--- src/rtl/instruction_fetch_unit.sv ---
// Instruction fetch: PC register, +PC_STEP adder and a small fixed instruction ROM.
// The PC only advances on clock edges where the debugger step enable is held high.
module instruction_fetch_unit #(
  parameter int                    ADDR_WIDTH = 32,
  parameter int                    DATA_WIDTH = 32,
  parameter int                    MEM_DEPTH  = 64,
  parameter int                    PC_STEP    = 4,
  parameter logic [ADDR_WIDTH-1:0] RESET_ADDR = '0
) (
  input  logic                  Clk,
  input  logic                  Rst,
  input  logic                  buttonPress,
  output logic [ADDR_WIDTH-1:0] addr,
  output logic [ADDR_WIDTH-1:0] newAddr,
  output logic [DATA_WIDTH-1:0] instruction
);

  localparam int         IDX_W   = $clog2(MEM_DEPTH);
  localparam logic [3:0] ALU_ADD = 4'b0010;

  localparam logic [DATA_WIDTH-1:0] ROM_INIT [0:7] = '{
    32'h20080005,
    32'h2009000A,
    32'h01095020,
    32'h01095822,
    32'h01096024,
    32'h01096825,
    32'h0109702A,
    32'h08000000
  };

  // Shared ALU datapath, tied to add; wraps modulo 2^ADDR_WIDTH with no carry out.
  function automatic logic [ADDR_WIDTH-1:0] alu(
    input logic [3:0]            ctrl,
    input logic [ADDR_WIDTH-1:0] a,
    input logic [ADDR_WIDTH-1:0] b
  );
    case (ctrl)
      ALU_ADD: alu = a + b;
      default: alu = '0;
    endcase
  endfunction

  logic [IDX_W-1:0]      word_idx;
  logic                  in_range;
  logic [DATA_WIDTH-1:0] rom_word;

  always_ff @(posedge Clk) begin
    if (Rst) begin
      addr <= RESET_ADDR;
    end else if (buttonPress) begin
      addr <= newAddr;
    end
  end

  assign newAddr = alu(ALU_ADD, addr, ADDR_WIDTH'(PC_STEP));

  // Byte offset bits are dropped so a misaligned PC reads its containing word.
  assign word_idx = addr[IDX_W+1:2];
  assign in_range = (addr >> (IDX_W + 2)) == '0;

  always_comb begin
    rom_word = '0;
    if ((word_idx >> 3) == '0) begin
      rom_word = ROM_INIT[word_idx[2:0]];
    end
  end

  assign instruction = (Rst || !in_range) ? '0 : rom_word;

endmodule

--- config.mk ---
export PLATFORM = ihp-sg13g2
export DESIGN_NAME = instruction_fetch_unit
export DESIGN_NICKNAME = d
export VERILOG_FILES = /design/src/rtl/instruction_fetch_unit.sv
export SDC_FILE = /design/constraint.sdc
export NUM_CORES = 1
export LEC_CHECK = 0
export BUFFER_PORTS_ARGS = -buffer_cell sg13g2_buf_2
export CORE_MARGIN = 24
export CORE_UTILIZATION = 30
export DETAILED_ROUTE_END_ITERATION = 6
export GPL_TIMING_DRIVEN = 1
export SETUP_SLACK_MARGIN = 0.05
export SYNTH_ARGS = -nofsm -noshare
export SYNTH_HDL_FRONTEND = slang
export SYNTH_SLANG_ARGS = --single-unit
--- constraint.sdc ---
create_clock -name Clk -period 3.7 [get_ports Clk]
set_input_delay 0.37 -clock Clk [delete_from_list [all_inputs] [get_ports Clk]]
set_output_delay 0.37 -clock Clk [all_outputs]
set_load 0.005 [all_outputs]
== Word-level counts from Yosys, hierarchy flattened ==
Memory sizes are Yosys's and may differ from the RTL's.
Index checks and enable logic that the tools add are counted.
Storage, ports and cells
  bits in registers: 32
  bits in read-only memories: 256
  bits of input ports: 3
  output and inout port bits: 96
  logic and storage cells: 13
  memories kept: 1
Operators by class
  add/subtract/negate cells: 1
  $lt $le $gt $ge: 1
  muxes and demuxes: 4
  bitwise gates (word level): 1
  reduce and logical (&&, ||, !) cells: 4
Memory list
  (no name shown): words 8, bits a word 32, rd ports 1, clocked after Yosys merged registers in 0, write ports 0, line 65  | rom_word = ROM_INIT[word_idx[2:0]];
Operators by type and width (count)
  $mux W32: 4
  $add A32 B3 Y32 const B: 1
  $logic_not A32 Y1: 1
  $logic_not A6 Y1: 1
  $ge A4 B4 Y1 const B: 1
  $not A3 Y4: 1
  $logic_not A1 Y1: 1
  $logic_or A1 B1 Y1: 1

== Longest topological paths before layout ==
  word-level depth: 6
  mapped depth: 7
  mapped depth without buffers: 4

== Least setup slack after synthesis ==
Ideal clock, no wire load.
  path kind: input to output
  from: input Rst
  to: output instruction[14]
  arrival: 1292 ps
  required time: 3330 ps
  setup slack: 2038 ps
  stages on the path: 7
  buffers on the path: 3
  cell sequence: buf_2 nor4_1 and4_1 nand4_1 buf_1 nor3_1 buf_1
On the way
  cells in the longest elaborated chain, start to end: 2
Ends and longest elaborated chain
  from (decl): line 11  | input logic Rst,
  $logic_or A1 B1 Y1: line 69  | assign instruction = (Rst || !in_range) ? '0 : rom_word;
  $mux W32: line 69
  to (decl): line 15  | output logic [DATA_WIDTH-1:0] instruction
No other way between the ends.

== Final worst setup path ==
  from: register addr[3]
  to: output newAddr[20]
On the way
  cells in the longest elaborated chain, start to end: 1
Ends and longest elaborated chain
  from (decl): line 13  | output logic [ADDR_WIDTH-1:0] addr,
  from (signal assigned): line 52  | addr <= newAddr;
  $add A32 B3 Y32: line 39  | ALU_ADD: alu = a + b;
  to (decl): line 14  | output logic [ADDR_WIDTH-1:0] newAddr,
No other way between the ends.

==> metrics.log <==
INFO  metric die_y = 168 um
INFO  metric combPwrFrac = 6.9%
INFO  metric clock_latency_late_sink = 0.22 ns
INFO  metric bufs_on_longest_clock_path = 2
INFO  metric cts_hold_buffers = 0
INFO  metric route.detailed.vias_per_inst = 5.30
INFO  metric grt_first_pass_wirelength = 15400 um
INFO  metric detailedRoute.firstIterationViolations = 97
INFO  metric power_switching_share = 16.1%
INFO  metric largest_register_ffs = 30
INFO  metric floorplan.tapcells = 0
INFO  metric row_count = 31
INFO  metric worst_setup_path_class = reg -> out
INFO  metric switchingPower = 106 uW
INFO  metric via_count = 2198
INFO  metric placedInstanceArea = 5060 um2
INFO  metric post_synth.cell_area_avg = 14.3 um2
INFO  metric ctsRootBufferMaster = sg13g2_buf_4
INFO  metric starting_density_of_the_core = 30.8%
INFO  metric drive_above_1_share = 21.9%
INFO  metric report.power.total = 654 uW
INFO  metric cts.repair_timing.setup_buffer_count = 0
INFO  metric synthesis.area = 4330 um2
INFO  metric worst_r2r_path_depth = 5
INFO  metric cp_slowest_cell = sg13g2_nand4_1
INFO  metric nNetsFinal = 418
INFO  metric pwr-share-clk = 25.4%
INFO  metric run_status = completed
INFO  metric report.final.slew_viol_count = 0
INFO  metric synth.yosys.warnings = 1
INFO  metric synth_seq_area_share = 33.9%
INFO  metric timing.critical_path.cells = and3_1, nand4_1, buf_1, buf_1, nor3_1, xor2_1, buf_2
INFO  metric antenna_left = 0
INFO  metric cp.arrival = 1.80 ns
INFO  metric numClockSinks = 30
INFO  metric layout_worst_path_cycle_share = 58.6%
INFO  metric place_congestion = 0.534
INFO  metric peakVddDrop = 1550 uV
INFO  metric register_with_the_highest_flop_count = addr
INFO  metric critical_path.max_stage_delay = 0.34 ns
INFO  metric power_density = 126 nW/um2
INFO  metric timing.critical_path.mode_cell = sg13g2_buf_1
INFO  metric die-width = 168 um
INFO  metric n_antenna_cell = 0
INFO  metric worst_setup_path_start_kind = register
INFO  metric holdCritPathClass = in -> reg
INFO  metric fin_crit = 2.17 ns
INFO  metric finalInstanceArea = 5210 um2
INFO  metric regToRegSetupSlack = 2.04 ns
INFO  metric layout_commonest_cell = sg13g2_buf_2
INFO  metric peak_freq = 461 MHz
INFO  metric hold_worst_slack = 0.303 ns
INFO  metric p_int = 548 uW
INFO  metric worst_clock_skew = 0.00298 ns
INFO  metric cts-buffers-inserted = 9
INFO  metric count_of_port_buffers_added_during_placement = 76
INFO  metric grt_setup_unrepaired = false
INFO  metric maxCapViolations = 0
INFO  metric avgRoutedWirePerCell = 24.8 um
INFO  metric worstHoldPathCells = 2
INFO  metric globalRouteOverflowTotal = 0
INFO  metric first_global_vias = 2253
INFO  metric area_delta_synth_final = 20.2%
INFO  metric cts_tree = done
INFO  metric power.share.sequential = 67.8%
INFO  metric timing.max_slew.rel_slack = 84.4%
INFO  metric synthCells = 302
INFO  metric setup-tns-final = 0 ns
INFO  metric layout_common_cells = sg13g2_buf_2, sg13g2_nor2_1, sg13g2_dfrbpq_1, sg13g2_tiehi
INFO  metric hold_viol = 0
INFO  metric detail_route.first_pass.iterations = 7
INFO  metric setup_viol_count_final = 0
INFO  metric floorplan.io_pins = 99
INFO  metric drv_fanout = 0
INFO  metric grtUsageTotal = 4.86%
INFO  metric largestRegisters = addr x30
INFO  metric cts-resized-gates = 0
INFO  metric post-route-drc-count = 0
INFO  metric power_leakage = 0.567 uW
INFO  metric core_region_area = 14100 um2
INFO  metric grt_antenna_before_repair = 0
INFO  metric least_margin_pin_slew = 0.391 ns
INFO  metric clkTransAtPathRegs = 0.04 ns
INFO  metric die_area = 28300 um2
INFO  metric worst_setup_path_end_kind = output port
INFO  metric netlist-cell-type-count = 30
INFO  metric pin_count_of_the_biggest_net_entering_global_routing = 9
INFO  metric postRouteWirelength = 10300 um
INFO  metric dp.final_hpwl = 8610 um
INFO  metric ys_ff_latch = 30
INFO  metric timing.critical_path.required = 3.33 ns
INFO  metric critPathMaxFanout = 8
INFO  metric cts-htree-levels = 3
layout make-up:
cell class              instances  area, um2
multi-input cells             217       2330
flip-flops and latches         30       1470
repair buffers                 97        842
clock buffers                   9        131
inverters                       8       43.5
tie cells                      52        377
clock inverters                 2       10.9
fillers                       960       8860
through the flow:
stage,util [%],worst slack [ns],instances
2_1_floorplan,-,2.04,352
3_3_place_gp,36.0,1.76,404
3_5_place_dp,36.0,1.74,404
4_1_cts,37.0,1.49,415
5_1_grt,37.0,1.34,415
6_report,37.0,1.53,415
routing by layer:
layer / up-vias / track usage [%] / wire [um]
Metal4: 0 / 0 / 156
Metal2: 969 / 12.1 / 5400
Metal5: - / 0 / 0
Metal1: 1193 / - / -
Metal3: 36 / 7.83 / 4740
kinds of logic after synthesis:
family / share of synthesized area, %
muxes: 5.03
AOI/OAI and AO/OA: 3.98
and+or+nand+nor: 31.4
DFF: 33.9
other: 0.335
buffers and inverters: 11.9
xor gates and xnor gates: 13.4
worst paths after layout:
path / to / from
worst max-delay path: newAddr[20] / addr[3]
worst min-delay path: addr[25] / Rst
worst max register to register: addr[30] / addr[17]
worst min register to register: addr[12] / addr[12]
worst max-delay path: cells and delay by family (launching register included):
| family | cells | cell delay [ns] |
|---|---|---|
| flip-flops | 1 | 0.26 |
| XOR/XNOR | 1 | 0.13 |
| AND/OR/NAND/NOR | 3 | 0.73 |
| buffers and inverters | 3 | 0.46 |
Yosys cell counts:
library cell / number / share of area [%]
sg13g2_buf_4: 5 / 1.7
sg13g2_nand3_1: 11 / 2.3
sg13g2_mux2_1: 12 / 5.0
sg13g2_buf_8: 4 / 2.2
sg13g2_or4_1: 2 / 0.67
sg13g2_tiehi: 1 / 0.17
sg13g2_buf_16: 1 / 1.0
sg13g2_a21oi_1: 9 / 1.9
sg13g2_tielo: 1 / 0.17
sg13g2_nor3_1: 22 / 4.6
sg13g2_o21ai_1: 10 / 2.1
sg13g2_and4_1: 3 / 1.0
sg13g2_or2_1: 2 / 0.42
sg13g2_xnor2_1: 20 / 6.7
sg13g2_nor2b_1: 11 / 2.3
sg13g2_dfrbpq_1: 30 / 34
sg13g2_nand2_1: 20 / 3.4
sg13g2_and2_1: 2 / 0.42
sg13g2_nor4_2: 2 / 1.0
sg13g2_nor2_1: 39 / 6.5
sg13g2_xor2_1: 20 / 6.7
sg13g2_nand4_1: 8 / 2.0
sg13g2_nor4_1: 12 / 3.0
sg13g2_buf_1: 32 / 5.4
sg13g2_or3_2: 2 / 0.67
sg13g2_and3_1: 2 / 0.59
sg13g2_inv_1: 8 / 1.0
sg13g2_or3_1: 6 / 1.8
sg13g2_buf_2: 3 / 0.63
sg13g2_nor3_2: 2 / 0.75
power groups by stage:
| stage | Clock, uW | Sequential, uW | Combinational (uW) |
|---|---|---|---|
| 2_1_floorplan | 0 | 447 | 34.4 |
| 3_5_place_dp | 0 | 448 | 43.4 |
| 5_1_grt | 186 | 443 | 51.1 |
| 4_1_cts | 173 | 443 | 43.7 |
| 3_3_place_gp | 0 | 448 | 43.2 |
| 6_report | 166 | 443 | 44.8 |
Power figures use the tool's default switching activity.
